`src/rtl/ahb_dmem_slave_bridge.sv`:
```
// AHB-Lite slave bridge to the word-wide data memory, with wait states and subword RMW.
// Optional DMEM_ERROR_RESP_EN adds ERROR responses for misaligned, oversize and out-of-range accesses.
module ahb_dmem_slave_bridge #(
  parameter int MEM_BYTES   = 1024,
  parameter int WAIT_STATES = 0
) (
  input  logic        clk,
  input  logic        reset,
  input  logic        HSEL,
  input  logic [31:0] HADDR,
  input  logic [1:0]  HTRANS,
  input  logic        HWRITE,
  input  logic [2:0]  HSIZE,
  input  logic [31:0] HWDATA,
  input  logic        HREADY,
  output logic [31:0] HRDATA,
  output logic        HREADYOUT,
  output logic        HRESP,
  output logic        mem_read,
  output logic        mem_write,
  output logic        mem_sel,
  output logic [31:0] address_ram,
  output logic [31:0] write_data,
  input  logic [31:0] read_data
);

  typedef enum logic [2:0] {
    IDLE,
    DATA,
    RMW_WR,
    ERR1,
    ERR2
  } state_t;

  localparam logic [31:0] ADDR_MASK = 32'(MEM_BYTES - 1);
  localparam logic [2:0]  WS        = 3'(WAIT_STATES);

  state_t      state;
  logic [31:0] addr_q;
  logic        write_q;
  logic [2:0]  size_q;
  logic [2:0]  cnt;
  logic [31:0] merge;
  logic [31:0] merged;
  logic [31:0] word_addr;
  logic [3:0]  lanes;
  logic        accept;
  logic        sub;
  logic        done;
  logic        access_err;

  assign accept    = HSEL & HREADY & HTRANS[1];
  assign sub       = (size_q == 3'b000) | (size_q == 3'b001);
  assign word_addr = {addr_q[31:2], 2'b00} & ADDR_MASK;

`ifdef DMEM_ERROR_RESP_EN
  assign access_err = (HSIZE > 3'b010)
                    | ((HSIZE == 3'b001) & HADDR[0])
                    | ((HSIZE == 3'b010) & (HADDR[1:0] != 2'b00))
                    | (HADDR >= 32'(MEM_BYTES));
`else
  assign access_err = 1'b0;
`endif

  always_comb begin
    lanes = 4'b0000;
    unique case (1'b1)
      size_q == 3'b000: lanes = 4'b0001 << addr_q[1:0];
      size_q == 3'b001: lanes = addr_q[1] ? 4'b1100 : 4'b0011;
      default:          lanes = 4'b0000;
    endcase
  end

  always_comb begin
    merged = read_data;
    for (int i = 0; i < 4; i++)
      if (lanes[i]) merged[8*i +: 8] = HWDATA[8*i +: 8];
  end

  // Cycles in which our data phase completes and a new address may land
  always_comb begin
    done = 1'b0;
    unique case (state)
      IDLE, ERR2, RMW_WR: done = 1'b1;
      DATA:    done = (cnt == 3'd0) & ~(write_q & sub);
      default: done = 1'b0;
    endcase
  end

  always_ff @(posedge clk or posedge reset) begin
    if (reset) begin
      state   <= IDLE;
      cnt     <= 3'd0;
      merge   <= 32'd0;
      addr_q  <= 32'd0;
      write_q <= 1'b0;
      size_q  <= 3'b000;
    end else if (done) begin
      if (accept) begin
        addr_q  <= HADDR;
        write_q <= HWRITE;
        size_q  <= HSIZE;
        cnt     <= access_err ? 3'd0 : WS;
        state   <= access_err ? ERR1 : DATA;
      end else begin
        state <= IDLE;
      end
    end else begin
      unique case (state)
        DATA: begin
          if (cnt != 3'd0) begin
            cnt <= cnt - 3'd1;
          end else begin
            merge <= merged;
            state <= RMW_WR;
          end
        end
        ERR1:    state <= ERR2;
        default: state <= IDLE;
      endcase
    end
  end

  always_comb begin
    HREADYOUT   = 1'b1;
    HRESP       = 1'b0;
    HRDATA      = 32'd0;
    mem_read    = 1'b0;
    mem_write   = 1'b0;
    address_ram = 32'd0;
    write_data  = 32'd0;
    unique case (state)
      DATA: begin
        address_ram = word_addr;
        if (cnt != 3'd0) begin
          HREADYOUT = 1'b0;
        end else if (!write_q) begin
          mem_read = 1'b1;
          HRDATA   = read_data;
        end else if (sub) begin
          mem_read  = 1'b1;
          HREADYOUT = 1'b0;
        end else begin
          mem_write  = 1'b1;
          write_data = HWDATA;
        end
      end
      RMW_WR: begin
        address_ram = word_addr;
        mem_write   = 1'b1;
        write_data  = merge;
      end
      ERR1: begin
        HREADYOUT = 1'b0;
        HRESP     = 1'b1;
      end
      ERR2:    HRESP = 1'b1;
      default: HREADYOUT = 1'b1;
    endcase
  end

  assign mem_sel = mem_read | mem_write;

endmodule
```
`config.mk`:
```
export PLATFORM = asap7
export DESIGN_NAME = ahb_dmem_slave_bridge
export DESIGN_NICKNAME = d
export VERILOG_FILES = /design/src/rtl/ahb_dmem_slave_bridge.sv
export SDC_FILE = /design/constraint.sdc
export NUM_CORES = 1
export LEC_CHECK = 0
export ABC_CLOCK_PERIOD_IN_PS = 1091
export BUFFER_PORTS_ARGS = -buffer_cell BUFx2_ASAP7_75t_R
export CORE_ASPECT_RATIO = 1.25
export CORE_MARGIN = 0.5
export CORE_UTILIZATION = 55
export CORNER = WC
export CTS_BUF_LIST = BUFx2_ASAP7_75t_R BUFx4_ASAP7_75t_R BUFx8_ASAP7_75t_R
export DETAILED_ROUTE_END_ITERATION = 6
export PLACE_DENSITY = 0.87
export REMOVE_ABC_BUFFERS = 1
export SETUP_SLACK_MARGIN = 2.0
export SLEW_MARGIN = 20
export SYNTH_ARGS = -nofsm -noshare
export SYNTH_HDL_FRONTEND = slang
export SYNTH_SLANG_ARGS = --single-unit
```
`constraint.sdc`:
```
# times in ps, capacitances in fF
create_clock -name clk -period 1091 [get_ports clk]
set_clock_uncertainty 20 [all_clocks]
set_input_delay 218.2 -clock clk [delete_from_list [all_inputs] [get_ports clk]]
set_output_delay 218.2 -clock clk [all_outputs]
set_load 1 [all_outputs]
```
* Yosys cells after proc, flatten, opt, wreduce, memory -nomap -nowiden *
Cells that the tools add are included.

cells by class
  reduce and logical (&&, ||, !) cells = 12
  add/sub/neg operators = 1
  multiplexer cells = 35
  shifts and indexed selects = 1
  equal/unequal tests = 7
  bitwise gates (word level) = 9

operators with widths
  operator               count
  $mux W32               6
  $pmux W32 S2           1
  $mux W8                4
  $mux W3                6
  $mux W1                11
  $mux W10               1
  $logic_not A3 Y1       3
  $pmux W4 S2            1
  $eq A3 B1 Y1 const B   2
  $eq A3 B2 Y1 const B   2
  $pmux W1 S2            3
  $pmux W3 S2            1
  $reduce_and A3 Y1      2
  $and A1 B1 Y1          4
  $mux W4                1
  $reduce_bool A2 Y1     2
  $reduce_or A2 Y1       2
  $shl A1 B2 Y4 const A  1
  $eq A3 B3 Y1 const B   1
  $ne A3 B3 Y1 const B   1
  $not A1 Y1             3
  $reduce_bool A3 Y1     1
  $reduce_or A3 Y1       1
  $sub A3 B1 Y3 const B  1
  other kinds (3)        4

storage, ports and cells
  bits in registers = 52
  output and inout port bits = 101
  input port bits = 106
  word-level logic and storage cells = 71

* Depth between registers and ports, before layout *
Gate-level depths: netlist (run 1).

  depth in word-level cells = 8
  depth in mapped cells = 8
  gate-level depth less buffers = 5

* Worst setup path after synthesis (run 1) *
Ideal clock, no wire load.

  kind = register -> output
  from = register cnt[0]
  to = output write_data[10]
  setup slack = 480.1 ps
  stages on the path, launching flop included = 7
  data arrival time = 372.7 ps
  data required time = 852.8 ps
  path through = DFFASRHQNx1 > AND3x1 > AND4x2 > BUFx6f > AND3x4 > BUFx3 > AO22x2

between the ends
  word-level cells in the longest chain between the ends = 3

ends and longest elaborated chain
  element                   RTL line  text
  start: declaration        42        logic [2:0] cnt;
  start signal: assignment  103       cnt <= access_err ? 3'd0 : WS;
  start signal: assignment  112       cnt <= cnt - 3'd1;
  $reduce_bool A3 Y1        135       if (cnt != 3'd0) begin
  $mux W32                  135
  $pmux W32 S2              132       unique case (state)
  end: declaration          23        output logic [31:0] write_data,

Every way passes these cells.

* Worst setup path in the final report (run 1) *
  from = register cnt[0]
  to = output mem_sel

between the ends
  word-level cells in the longest chain between the ends = 4

ends and longest elaborated chain
  element                                        RTL line  text
  $reduce_bool A3 Y1 (*)                         135
  $mux W1                                        135
  $pmux W1 S2 / $mux W1 (equally long branches)  132
  $or A1 B1 Y1 (*)                               162       assign mem_sel = mem_read | mem_write;
  end: declaration                               21        output logic mem_sel,

Every way passes the cells marked *; elsewhere a longest branch is shown, timed or not.

==> flow_summary.html, run 1 <==
<table>
<tr><th>Metric</th><th>Value</th></tr>
<tr><th colspan="2">Cells and area</th></tr>
<tr><td>Register cell area after layout</td><td>19.71 um2</td></tr>
<tr><td>Layout Area Growth over Synthesis</td><td>18.61%</td></tr>
<tr><td>Share of final-layout standard cells stronger than drive strength 1</td><td>0.4664</td></tr>
<tr><td>Filler cell count in the final layout</td><td>616</td></tr>
<tr><td>NumNets Final</td><td>759</td></tr>
<tr><td>Area used by multi-input combinational logic</td><td>33.05 um2</td></tr>
<tr><td>Share of the core filled with cells</td><td>0.6700</td></tr>
<tr><td>Inserted Diodes</td><td>0</td></tr>
<tr><th colspan="2">Route</th></tr>
<tr><td>Via-to-Cell Ratio</td><td>6.834</td></tr>
<tr><td>First-pass DRT Iterations</td><td>6</td></tr>
<tr><td>First DRT Iteration DRCs</td><td>94</td></tr>
<tr><td>Wirelength per Cell</td><td>1.838 um</td></tr>
<tr><td>Aggregate routed wire length</td><td>1.360 mm</td></tr>
<tr><td>Post-DRT Antenna Nets</td><td>0</td></tr>
<tr><td>Total vias in the final route</td><td>5057</td></tr>
<tr><td>Number of DRC violations after detailed routing</td><td>0</td></tr>
<tr><th colspan="2">Timing</th></tr>
<tr><td>Fmax</td><td>1.193 GHz</td></tr>
<tr><td>Worst slew slack as a fraction of its limit</td><td>0.3096</td></tr>
<tr><td># setup viols final</td><td>0</td></tr>
<tr><td>Final total negative setup slack</td><td>0 ps</td></tr>
<tr><td>Final Slew Violations</td><td>0</td></tr>
<tr><td>Final hold violations</td><td>0</td></tr>
<tr><td>Actual slew at the worst max-slew pin</td><td>220.9 ps</td></tr>
<tr><td>Share of the cycle needed by the critical path after routing</td><td>0.7683</td></tr>
<tr><td>Post-layout minimum cycle time</td><td>838.2 ps</td></tr>
<tr><td>Setup repair after global routing missed its margin</td><td>false</td></tr>
<tr><th colspan="2">CTS</th></tr>
<tr><td>Number of buffers created by CTS</td><td>5</td></tr>
<tr><td>Insertion delay of the later-clocked pin in the worst-skew pair</td><td>83 ps</td></tr>
<tr><td>Resize count post-CTS</td><td>0</td></tr>
<tr><td>Setup Buffers After CTS</td><td>0</td></tr>
<tr><td>Clock sink total</td><td>52</td></tr>
<tr><td>Clock tree buffer depth</td><td>2</td></tr>
<tr><td>H-tree lvl count</td><td>2</td></tr>
<tr><td>Root buffer cell</td><td>BUFx4_ASAP7_75t_R</td></tr>
<tr><td>Clock transition time at the flip-flop clock pins of the worst setup and hold paths</td><td>42 ps</td></tr>
<tr><td>Cts-stage hold buffer count</td><td>0</td></tr>
<tr><td>CTS tree</td><td>built</td></tr>
<tr><th colspan="2">Synth</th></tr>
<tr><td>Number of synthesized register bits</td><td>52</td></tr>
<tr><td>Post-Syn Area</td><td>61.98 um2</td></tr>
<tr><td>Largest area contributor in the netlist</td><td>DFFASRHQNx1_ASAP7_75t_R</td></tr>
<tr><td>Flip-flop cell with the highest count after synthesis</td><td>DFFASRHQNx1_ASAP7_75t_R</td></tr>
<tr><td>Leading cell types by total area after synthesis</td><td>DFFASRHQNx1_ASAP7_75t_R, AO22x2_ASAP7_75t_R, AO21x1_ASAP7_75t_R</td></tr>
<tr><td>Area share of the largest cell type after synthesis</td><td>0.3180</td></tr>
<tr><td>Synthesized instance count</td><td>481</td></tr>
<tr><td>Top cells by instance count after synthesis</td><td>DFFASRHQNx1_ASAP7_75t_R, AO21x1_ASAP7_75t_R, BUFx2_ASAP7_75t_R, INVx1_ASAP7_75t_R, AND3x1_ASAP7_75t_R</td></tr>
<tr><td>Fraction of the yosys area taken by sequential cells</td><td>0.3180</td></tr>
<tr><td>Most frequent cell after synthesis</td><td>DFFASRHQNx1_ASAP7_75t_R</td></tr>
<tr><td>Warnings from Yosys</td><td>1</td></tr>
<tr><td>Async SR Flop Fraction</td><td>1.000</td></tr>
<tr><td>Number of unique standard cell types used by synthesis</td><td>41</td></tr>
<tr><td>Post-synthesis average cell area</td><td>0.1289 um2</td></tr>
<tr><th colspan="2">GRT</th></tr>
<tr><td>Wire length of the first global-routing pass</td><td>2.261 mm</td></tr>
<tr><td>Global route overflow</td><td>0</td></tr>
<tr><td>All-Layer GR Usage</td><td>0.1247</td></tr>
<tr><td>Number of global-route vias before repair</td><td>5157</td></tr>
<tr><td>Largest net degree at the start of global routing</td><td>39</td></tr>
<tr><th colspan="2">Die</th></tr>
<tr><td>Die Span Y</td><td>12.87 um</td></tr>
<tr><td>Core Box Area</td><td>109.7 um2</td></tr>
<tr><td>Floorplan die area</td><td>135.0 um2</td></tr>
<tr><td>Number of I/O pins</td><td>207</td></tr>
<tr><td>Effective utilization at floorplan</td><td>0.5649</td></tr>
<tr><td>Row Count</td><td>43</td></tr>
<tr><td>Die X-Extent</td><td>10.49 um</td></tr>
<tr><th colspan="2">Pwr</th></tr>
<tr><td>Areal power density over the cells</td><td>2461 nW/um2</td></tr>
<tr><td>Lkg Pwr</td><td>823.7 nW</td></tr>
<tr><td>Maximum VDD drop</td><td>0.9979 mV</td></tr>
<tr><th colspan="2">Min path</th></tr>
<tr><td>Worst Hold Class</td><td>reg -&gt; reg</td></tr>
<tr><th colspan="2">Worst setup path</th></tr>
<tr><td>Critical Path Source Type</td><td>register</td></tr>
<tr><td>Classification of the worst setup path</td><td>reg -&gt; out</td></tr>
<tr><td>Required time of the critical path</td><td>853 ps</td></tr>
<tr><td>Max FO, Critical Path</td><td>38</td></tr>
<tr><td>Crit path capture type</td><td>primary output</td></tr>
<tr><td>WP data arrival</td><td>600 ps</td></tr>
<tr><th colspan="2">Placed design</th></tr>
<tr><td>Weighted congestion at the end of routability-driven global placement</td><td>0.5376</td></tr>
<tr><td>Input/output buffers</td><td>159</td></tr>
<tr><td>Sum of net half-perimeters after detailed placement</td><td>1.014 mm</td></tr>
<tr><th colspan="2">Outcome</th></tr>
<tr><td>Status</td><td>finished clean</td></tr>
<tr><th colspan="2">Run</th></tr>
<tr><td>Number of violations of the max-capacitance limit</td><td>0</td></tr>
</table>
==> metal layers <==
metal	global-route usage	routed length, um
M7	0	0
M6	0	0
M5	0.03460	63
M4	0.03301	157
M3	0.2760	709
M2	0.2597	431
==> sequential cells by signal, summed over array words and instances, names as in the netlist <==
| register | cells |
|---|---|
| addr_q | 10 |
| cnt | 3 |
| merge | 32 |
| size_q | 3 |
| state | 3 |
| write_q | 1 |
==> critical path: stages, from the launching register on <==
cell                     delay [ps]
DFFASRHQNx1_ASAP7_75t_R         123
AND3x1_ASAP7_75t_R               61
AND4x2_ASAP7_75t_R              126
BUFx3_ASAP7_75t_R               109
OR2x2_ASAP7_75t_R                59
BUFx2_ASAP7_75t_R                28
==> layout make-up <==
| class | count | share of cell area |
|---|---|---|
| Multi-Input combinational cell | 309 | 0.4496 |
| Sequential cell | 52 | 0.2681 |
| Timing Repair Buffer | 165 | 0.1638 |
| Tie cell | 76 | 0.04522 |
| Tap cell | 86 | 0.03411 |
| Inverter | 44 | 0.02777 |
| Clock buffer | 8 | 0.01131 |
==> kinds of logic (layout without fill, tap and decap cells) <==
family	after synthesis	in the layout	share of synthesized area
buf+inv	118	217	0.1473
other cells	2	76	0.001411
compound gates	178	178	0.3383
flops	52	52	0.3180
simple gates	131	131	0.1950
==> where the power goes <==
| group | internal, mW | total, mW | leakage [nW] | switching (mW) |
|---|---|---|---|---|
| clock network | 0.0103 | 0.0231 | 13.4 | 0.0128 |
| logic | 0.0410 | 0.0801 | 680 | 0.0384 |
| registers | 0.0665 | 0.0777 | 130 | 0.0110 |
==> metrics by stage <==
step	setup slack, ps	total power, mW	hold slack (ps)	std cells	area, um2
2_1_floorplan	364.0	0.1420	79.53	481	58.12
3_3_place_gp	361.3	0.1563	81.74	732	72.68
3_5_place_dp	355.7	0.1584	83.42	732	72.68
4_1_cts	256.3	0.1810	82.64	740	73.51
5_1_grt	231.6	0.1880	86.78	740	73.51
6_report	252.8	0.1809	82.40	740	73.51
==> layout by cell type, fill, tap and decap left out, types with 2 or more instances in the layout <==
master / n
AND2x2_ASAP7_75t_R: 17
AND3x1_ASAP7_75t_R: 38
AND4x1_ASAP7_75t_R: 2
AO21x1_ASAP7_75t_R: 47
AO22x1_ASAP7_75t_R: 2
AO22x2_ASAP7_75t_R: 30
AOI21x1_ASAP7_75t_R: 18
BUFx2_ASAP7_75t_R: 166
BUFx4_ASAP7_75t_R: 5
DFFASRHQNx1_ASAP7_75t_R: 52
INVx1_ASAP7_75t_R: 41
NAND2x1_ASAP7_75t_R: 30
NAND3x1_ASAP7_75t_R: 2
NOR2x1_ASAP7_75t_R: 10
OA211x2_ASAP7_75t_R: 22
OA21x2_ASAP7_75t_R: 28
OA31x2_ASAP7_75t_R: 8
OAI21x1_ASAP7_75t_R: 18
OR2x2_ASAP7_75t_R: 16
OR2x4_ASAP7_75t_R: 2
OR4x1_ASAP7_75t_R: 9
TIEHIx1_ASAP7_75t_R: 52
TIELOx1_ASAP7_75t_R: 24
==> worst paths after layout <==
check / depth (start not counted) / from / slack (ps) / to
hold reg to reg: 2 / merge[25]$_DFFE_PP0P_ / 82 / merge[25]$_DFFE_PP0P_
setup reg to reg: 5 / cnt[0]$_DFFE_PP0P_ / 450 / state[1]$_DFFE_PP0P_
min in group asynchronous: 2 / reset / 142 / addr_q[8]$_DFFE_PP0P_
hold / removal: 2 / merge[25]$_DFFE_PP0P_ / 82 / merge[25]$_DFFE_PP0P_
setup / recovery: 5 / cnt[0]$_DFFE_PP0P_ / 253 / mem_sel
max in group asynchronous: 3 / reset / 717 / addr_q[1]$_DFFE_PP0P_
Note: power is estimated with default switching activity, not from simulation.
==> inputs of run 2 (changes only) <==
- ABC_CLOCK_PERIOD_IN_PS: 1091 -> 830
- CORE_UTILIZATION: 55 -> 51
- PLACE_DENSITY: 0.87 -> 0.81
- clock period: 1091 -> 830 ps (I/O delays scaled with it)
==> flow_summary.html, run 2 (synthesis results as in run 1) <==
<table>
<tr><th>Metric</th><th>Value</th></tr>
<tr><th colspan="2">Outcome</th></tr>
<tr><td>Status</td><td>finished clean</td></tr>
<tr><th colspan="2">Die</th></tr>
<tr><td>Core Box Area</td><td>118.8 um2</td></tr>
<tr><td>Die Span Y</td><td>13.33 um</td></tr>
<tr><td>Row Count</td><td>45</td></tr>
<tr><td>Effective utilization at floorplan</td><td>0.5219</td></tr>
<tr><td>Number of I/O pins</td><td>207</td></tr>
<tr><td>Die X-Extent</td><td>10.86 um</td></tr>
<tr><td>Floorplan die area</td><td>144.7 um2</td></tr>
<tr><th colspan="2">Cells and area</th></tr>
<tr><td>Share of the core filled with cells</td><td>0.6190</td></tr>
<tr><td>Layout Area Growth over Synthesis</td><td>18.61%</td></tr>
<tr><td>Most common library cell in the layout ignoring fill and taps</td><td>BUFx2_ASAP7_75t_R</td></tr>
<tr><td>Share of final-layout standard cells stronger than drive strength 1</td><td>0.4655</td></tr>
<tr><td>Register with the most flip-flops</td><td>merge</td></tr>
<tr><td>Summed area of non-filler cells in the final layout</td><td>73.51 um2</td></tr>
<tr><td>NumNets Final</td><td>759</td></tr>
<tr><td>Inserted Diodes</td><td>0</td></tr>
<tr><td>Most frequent cells in the layout</td><td>BUFx2_ASAP7_75t_R, DFFASRHQNx1_ASAP7_75t_R, TIEHIx1_ASAP7_75t_R</td></tr>
<tr><td>Number of flip-flops in the largest register</td><td>32</td></tr>
<tr><td>Largest regs</td><td>merge: 32 flops, addr_q: 10 flops</td></tr>
<tr><th colspan="2">Min path</th></tr>
<tr><td>Number of cells on the worst hold path</td><td>2</td></tr>
<tr><td>Hold Path Origin</td><td>merge[31]$_DFFE_PP0P_</td></tr>
<tr><td>Worst Hold Class</td><td>reg -&gt; reg</td></tr>
<tr><th colspan="2">CTS</th></tr>
<tr><td>Number of buffers created by CTS</td><td>5</td></tr>
<tr><td>CTS tree</td><td>built</td></tr>
<tr><td>H-tree lvl count</td><td>2</td></tr>
<tr><td>Cts-stage hold buffer count</td><td>0</td></tr>
<tr><td>Clock sink total</td><td>52</td></tr>
<tr><td>Insertion delay of the later-clocked pin in the worst-skew pair</td><td>85 ps</td></tr>
<tr><td>Clock transition time at the flip-flop clock pins of the worst setup and hold paths</td><td>40 ps</td></tr>
<tr><td>Resize count post-CTS</td><td>0</td></tr>
<tr><td>Root buffer cell</td><td>BUFx4_ASAP7_75t_R</td></tr>
<tr><td>Clock tree buffer depth</td><td>2</td></tr>
<tr><td>Setup Buffers After CTS</td><td>0</td></tr>
<tr><th colspan="2">Worst setup path</th></tr>
<tr><td>Worst setup startpoint</td><td>cnt[0]$_DFFE_PP0P_</td></tr>
<tr><td>WP data arrival</td><td>567 ps</td></tr>
<tr><td>Slowest cell delay on critical path</td><td>123 ps</td></tr>
<tr><td>Required time of the critical path</td><td>644 ps</td></tr>
<tr><td>Depth of the critical timing path with buffers and inverters included</td><td>5</td></tr>
<tr><td>Cell-by-cell trace of the critical path</td><td>AND3x1 &gt; AND4x2 &gt; BUFx3 &gt; OR2x2 &gt; BUFx2</td></tr>
<tr><td>Max FO, Critical Path</td><td>64</td></tr>
<tr><td>Critical Path Source Type</td><td>register</td></tr>
<tr><td>Crit path capture type</td><td>primary output</td></tr>
<tr><td>Buffering stage count on the worst path with inverters included</td><td>2</td></tr>
<tr><td>Classification of the worst setup path</td><td>reg -&gt; out</td></tr>
<tr><td>Slowest library cell on the worst path</td><td>DFFASRHQNx1_ASAP7_75t_R</td></tr>
<tr><td>Worst R2R Start</td><td>size_q[2]$_DFFE_PP0P_</td></tr>
<tr><td>Worst Reg-to-Reg Cells</td><td>5</td></tr>
<tr><td>Dominant delay contributor by cell family on the critical path</td><td>simple AND/OR/NAND/NOR gates</td></tr>
<tr><th colspan="2">Timing</th></tr>
<tr><td>Share of the cycle needed by the critical path after routing</td><td>0.9075</td></tr>
<tr><td>Actual slew at the worst max-slew pin</td><td>242.1 ps</td></tr>
<tr><td>Worst slew slack as a fraction of its limit</td><td>0.2435</td></tr>
<tr><td>Post-layout minimum cycle time</td><td>753.2 ps</td></tr>
<tr><td># setup viols final</td><td>0</td></tr>
<tr><td>Final Slew Violations</td><td>0</td></tr>
<tr><td>Final total negative setup slack</td><td>0 ps</td></tr>
<tr><td>Final hold violations</td><td>0</td></tr>
<tr><td>Setup repair after global routing missed its margin</td><td>false</td></tr>
<tr><td>Fmax</td><td>1.328 GHz</td></tr>
<tr><th colspan="2">Pwr</th></tr>
<tr><td>Maximum VDD drop</td><td>1.018 mV</td></tr>
<tr><td>Lkg Pwr</td><td>822.3 nW</td></tr>
<tr><td>Areal power density over the cells</td><td>3185 nW/um2</td></tr>
<tr><th colspan="2">Placed design</th></tr>
<tr><td>Input/output buffers</td><td>159</td></tr>
<tr><td>Weighted congestion at the end of routability-driven global placement</td><td>0.5233</td></tr>
<tr><td>Placed inst area</td><td>72.87 um2</td></tr>
<tr><td>Sum of net half-perimeters after detailed placement</td><td>1.015 mm</td></tr>
<tr><th colspan="2">GRT</th></tr>
<tr><td>All-Layer GR Usage</td><td>0.1146</td></tr>
<tr><td>Global route overflow</td><td>0</td></tr>
<tr><td>Largest net degree at the start of global routing</td><td>65</td></tr>
<tr><td>Wire length of the first global-routing pass</td><td>2.219 mm</td></tr>
<tr><td>Number of global-route vias before repair</td><td>4871</td></tr>
<tr><th colspan="2">Route</th></tr>
<tr><td>Total vias in the final route</td><td>5041</td></tr>
<tr><td>First DRT Iteration DRCs</td><td>129</td></tr>
<tr><td>Via-to-Cell Ratio</td><td>6.785</td></tr>
<tr><td>Wirelength per Cell</td><td>1.848 um</td></tr>
<tr><td>Post-DRT Antenna Nets</td><td>0</td></tr>
<tr><td>Aggregate routed wire length</td><td>1.373 mm</td></tr>
<tr><td>First-pass DRT Iterations</td><td>3</td></tr>
<tr><td>Number of DRC violations after detailed routing</td><td>0</td></tr>
<tr><th colspan="2">Run</th></tr>
<tr><td>Number of violations of the max-capacitance limit</td><td>0</td></tr>
</table>
[run 2: per-layer routing]
| metal | wire length [um] | up-vias | part of all wire | GRT usage |
|---|---|---|---|---|
| M1 | - | 1901 | - | - |
| M5 | 65 | 0 | 0.047 | 0.03520 |
| M6 | 0 | 0 | 0 | 0 |
| M3 | 696 | 376 | 0.51 | 0.2408 |
| M2 | 468 | 2662 | 0.34 | 0.2471 |
| M4 | 143 | 102 | 0.10 | 0.03363 |
| M7 | 0 | - | 0 | 0 |
[run 2: stage by stage]
stage	setup WS [ps]	cells	power, mW	hold WS (ps)
floorplan	155.2	481	0.1864	79.53
global placement	188.7	736	0.2057	81.90
detailed placement	184.6	736	0.2083	82.84
CTS	82.39	743	0.2342	82.26
global route	59.25	743	0.2426	85.81
finish	76.82	743	0.2341	82.04
[run 2: worst paths after layout]
path / to / slack (ps)
worst max register to register: merge[11]$_DFFE_PP0P_ / 219
worst max-delay path: mem_sel / 77
max in group asynchronous: merge[22]$_DFFE_PP0P_ / 514
worst min register to register: merge[31]$_DFFE_PP0P_ / 82
min in group asynchronous: merge[13]$_DFFE_PP0P_ / 91
worst min-delay path: merge[31]$_DFFE_PP0P_ / 82
[run 2: power breakdown]
| part | total, mW | leakage, nW | internal [mW] | switching (mW) |
|---|---|---|---|---|
| clock network | 0.0270 | 9.90 | 0.00975 | 0.0172 |
| logic | 0.105 | 682 | 0.0542 | 0.0497 |
| registers | 0.103 | 130 | 0.0874 | 0.0150 |
[run 2: worst reg2reg max path, stage by stage, from the launching register on]
cell and delay, ps:
DFFASRHQNx1_ASAP7_75t_R 128, NAND2x1_ASAP7_75t_R 118, NOR2x2_ASAP7_75t_R 105, NAND2x2_ASAP7_75t_R 104, INVx5_ASAP7_75t_R 66, AOI21x1_ASAP7_75t_R 36
[run 2: area by class of cell]
| cell class | instances | area, um2 |
|---|---|---|
| fillers | 673 | 45.24 |
| multi-input cells | 309 | 33.05 |
| flip-flops and latches | 52 | 19.71 |
| repair buffers | 165 | 12.12 |
| tie cells | 76 | 3.324 |
| well taps | 90 | 2.624 |
| inverters | 44 | 2.041 |
| clock buffers | 6 | 0.5832 |
| clock inverters | 1 | 0.05832 |
==> inputs of run 3 (changes only) <==
- CORE_UTILIZATION: 51 -> 30
- PLACE_DENSITY: 0.81 -> 0.52
- REMOVE_ABC_BUFFERS: 1 -> unset
==> flow_summary.html, run 3 (synthesis results as in run 1) <==
<table>
<tr><th>Metric</th><th>Value</th></tr>
<tr><th colspan="2">Timing</th></tr>
<tr><td>Post-layout minimum cycle time</td><td>724.8 ps</td></tr>
<tr><td>Worst slew slack as a fraction of its limit</td><td>0.2997</td></tr>
<tr><td>Actual slew at the worst max-slew pin</td><td>224.1 ps</td></tr>
<tr><td>Final total negative setup slack</td><td>0 ps</td></tr>
<tr><td># setup viols final</td><td>0</td></tr>
<tr><td>Fmax</td><td>1.380 GHz</td></tr>
<tr><td>Final Slew Violations</td><td>0</td></tr>
<tr><td>Share of the cycle needed by the critical path after routing</td><td>0.8733</td></tr>
<tr><td>Final hold violations</td><td>0</td></tr>
<tr><td>Setup repair after global routing missed its margin</td><td>false</td></tr>
<tr><th colspan="2">Die</th></tr>
<tr><td>Row Count</td><td>59</td></tr>
<tr><td>Die Span Y</td><td>17.07 um</td></tr>
<tr><td>Effective utilization at floorplan</td><td>0.3040</td></tr>
<tr><td>Floorplan die area</td><td>236.5 um2</td></tr>
<tr><td>Core Box Area</td><td>203.9 um2</td></tr>
<tr><td>Die X-Extent</td><td>13.86 um</td></tr>
<tr><td>Number of I/O pins</td><td>207</td></tr>
<tr><th colspan="2">Run</th></tr>
<tr><td>Number of violations of the max-capacitance limit</td><td>0</td></tr>
<tr><th colspan="2">CTS</th></tr>
<tr><td>Insertion delay of the later-clocked pin in the worst-skew pair</td><td>88 ps</td></tr>
<tr><td>Number of buffers created by CTS</td><td>5</td></tr>
<tr><td>Resize count post-CTS</td><td>0</td></tr>
<tr><td>H-tree lvl count</td><td>2</td></tr>
<tr><td>Clock tree buffer depth</td><td>2</td></tr>
<tr><td>Root buffer cell</td><td>BUFx4_ASAP7_75t_R</td></tr>
<tr><td>Clock sink total</td><td>52</td></tr>
<tr><td>Clock transition time at the flip-flop clock pins of the worst setup and hold paths</td><td>45 ps</td></tr>
<tr><td>Cts-stage hold buffer count</td><td>0</td></tr>
<tr><td>Setup Buffers After CTS</td><td>0</td></tr>
<tr><td>CTS tree</td><td>built</td></tr>
<tr><th colspan="2">Worst setup path</th></tr>
<tr><td>Dominant delay contributor by cell family on the critical path</td><td>buffers and inverters</td></tr>
<tr><td>Slowest library cell on the worst path</td><td>DFFASRHQNx1_ASAP7_75t_R</td></tr>
<tr><td>Cell-by-cell trace of the critical path</td><td>INVx1 &gt; AND3x1 &gt; BUFx3 &gt; AO22x1 &gt; BUFx2</td></tr>
<tr><td>Required time of the critical path</td><td>644 ps</td></tr>
<tr><td>Max FO, Critical Path</td><td>24</td></tr>
<tr><td>Critical Path Source Type</td><td>register</td></tr>
<tr><td>Slowest cell delay on critical path</td><td>122 ps</td></tr>
<tr><td>Buffering stage count on the worst path with inverters included</td><td>3</td></tr>
<tr><td>WP data arrival</td><td>539 ps</td></tr>
<tr><td>Crit path capture type</td><td>primary output</td></tr>
<tr><td>Classification of the worst setup path</td><td>reg -&gt; out</td></tr>
<tr><th colspan="2">GRT</th></tr>
<tr><td>Largest net degree at the start of global routing</td><td>53</td></tr>
<tr><td>Global route overflow</td><td>0</td></tr>
<tr><td>Wire length of the first global-routing pass</td><td>2.409 mm</td></tr>
<tr><td>Number of global-route vias before repair</td><td>4910</td></tr>
<tr><td>All-Layer GR Usage</td><td>0.08009</td></tr>
<tr><th colspan="2">Placed design</th></tr>
<tr><td>Weighted congestion at the end of routability-driven global placement</td><td>0.5461</td></tr>
<tr><td>Placed Instances</td><td>765</td></tr>
<tr><td>Input/output buffers</td><td>159</td></tr>
<tr><td>Sum of net half-perimeters after detailed placement</td><td>1.130 mm</td></tr>
<tr><th colspan="2">Route</th></tr>
<tr><td>First-pass DRT Iterations</td><td>4</td></tr>
<tr><td>Routed wl M4</td><td>98 um</td></tr>
<tr><td>Via-to-Cell Ratio</td><td>6.467</td></tr>
<tr><td>Total vias in the final route</td><td>5012</td></tr>
<tr><td>First DRT Iteration DRCs</td><td>101</td></tr>
<tr><td>Aggregate routed wire length</td><td>1.556 mm</td></tr>
<tr><td>Post-DRT Antenna Nets</td><td>0</td></tr>
<tr><td>M3 WL post-DR</td><td>795 um</td></tr>
<tr><td>Number of DRC violations after detailed routing</td><td>0</td></tr>
<tr><td>Wirelength per Cell</td><td>2.008 um</td></tr>
<tr><td>Total routed wire length on the M2 layer</td><td>574 um</td></tr>
<tr><th colspan="2">Pwr</th></tr>
<tr><td>Areal power density over the cells</td><td>3196 nW/um2</td></tr>
<tr><td>Lkg Pwr</td><td>838.8 nW</td></tr>
<tr><td>Maximum VDD drop</td><td>0.8992 mV</td></tr>
<tr><th colspan="2">Cells and area</th></tr>
<tr><td>Share of final-layout standard cells stronger than drive strength 1</td><td>0.4688</td></tr>
<tr><td>Register with the most flip-flops</td><td>merge</td></tr>
<tr><td>Layout Area Growth over Synthesis</td><td>21.15%</td></tr>
<tr><td>Most frequent cells in the layout</td><td>BUFx2_ASAP7_75t_R, DFFASRHQNx1_ASAP7_75t_R, TIEHIx1_ASAP7_75t_R</td></tr>
<tr><td>Largest regs</td><td>merge: 32 flops, addr_q: 10 flops</td></tr>
<tr><td>NumNets Final</td><td>762</td></tr>
<tr><td>Most common library cell in the layout ignoring fill and taps</td><td>BUFx2_ASAP7_75t_R</td></tr>
<tr><td>Inserted Diodes</td><td>0</td></tr>
<tr><td>Number of flip-flops in the largest register</td><td>32</td></tr>
<tr><td>Final Non-Filler Cells</td><td>775</td></tr>
<tr><th colspan="2">Min path</th></tr>
<tr><td>Worst Hold Class</td><td>in -&gt; async</td></tr>
<tr><th colspan="2">Outcome</th></tr>
<tr><td>Status</td><td>finished clean</td></tr>
</table>
-- run 3: cell types whose count changed in the layout (fill, tap and decap cells not counted) --
cell	before	now
INVx3_ASAP7_75t_R	0	1
BUFx6f_ASAP7_75t_R	1	0
INVx2_ASAP7_75t_R	2	0
BUFx8_ASAP7_75t_R	0	1
BUFx12f_ASAP7_75t_R	0	2
BUFx3_ASAP7_75t_R	1	2
BUFx2_ASAP7_75t_R	164	165
INVx4_ASAP7_75t_R	1	2
-- run 3: per-layer routing --
metal	share of wire	up-vias	GRT usage
M4	0.063	118	0.02103
M6	0	0	0
M7	0	-	0
M2	0.37	2697	0.1682
M5	0.056	0	0.03006
M3	0.51	289	0.1711
M1	-	1908	-
-- run 3: where the power goes --
group	internal [mW]	total, mW	switching (mW)
combinational	0.0546	0.106	0.0502
sequential	0.0873	0.102	0.0144
clock	0.0131	0.0326	0.0194
-- run 3: worst register-to-register path: cells and delay by family (launching register included) --
family,cells,stage delay [ps]
AO/OA/AOI/OAI,1,29
buffers and inverters,1,69
flip-flops,1,128
AND/OR/NAND/NOR,3,331
-- run 3: layout make-up --
cell class                 instances  area, um2
fill                            1104      128.8
tap                              118      3.441
sequential                        52      19.71
multi-input combinational        309      33.05
inverter                          44      2.056
clock buffer                       7     0.7582
clock inverter                     1    0.08748
timing repair buffer             168      12.66
tie                               76      3.324
-- run 3: stage by stage --
step | utilization | power, mW | hold slack (ps) | worst slack [ps] | area [um2]
2_1_floorplan | - | 0.2003 | 79.53 | 271.3 | 65.22
3_3_place_gp | 0.3616 | 0.2077 | 82.03 | 205.8 | 73.72
3_5_place_dp | 0.3616 | 0.2092 | 82.73 | 202.6 | 73.72
4_1_cts | 0.3657 | 0.2412 | 81.65 | 95.85 | 74.56
5_1_grt | 0.3683 | 0.2501 | 57.78 | 68.55 | 75.09
6_report | 0.3683 | 0.2400 | 63.23 | 105.2 | 75.09
-- run 3: path summary, 6_finish.rpt --
kind,slack (ps),from,cells past startpoint,to
setup / recovery,105,state[1]$_DFFE_PP0P_,5,write_data[31]
hold / removal,63,reset,2,merge[22]$_DFFE_PP0P_
setup reg to reg,223,size_q[2]$_DFFE_PP0P_,5,merge[11]$_DFFE_PP0P_
hold reg to reg,82,merge[15]$_DFFE_PP0P_,2,merge[15]$_DFFE_PP0P_
max in group asynchronous,644,reset,3,merge[29]$_DFFE_PP0P_
min in group clk,82,merge[15]$_DFFE_PP0P_,2,merge[15]$_DFFE_PP0P_
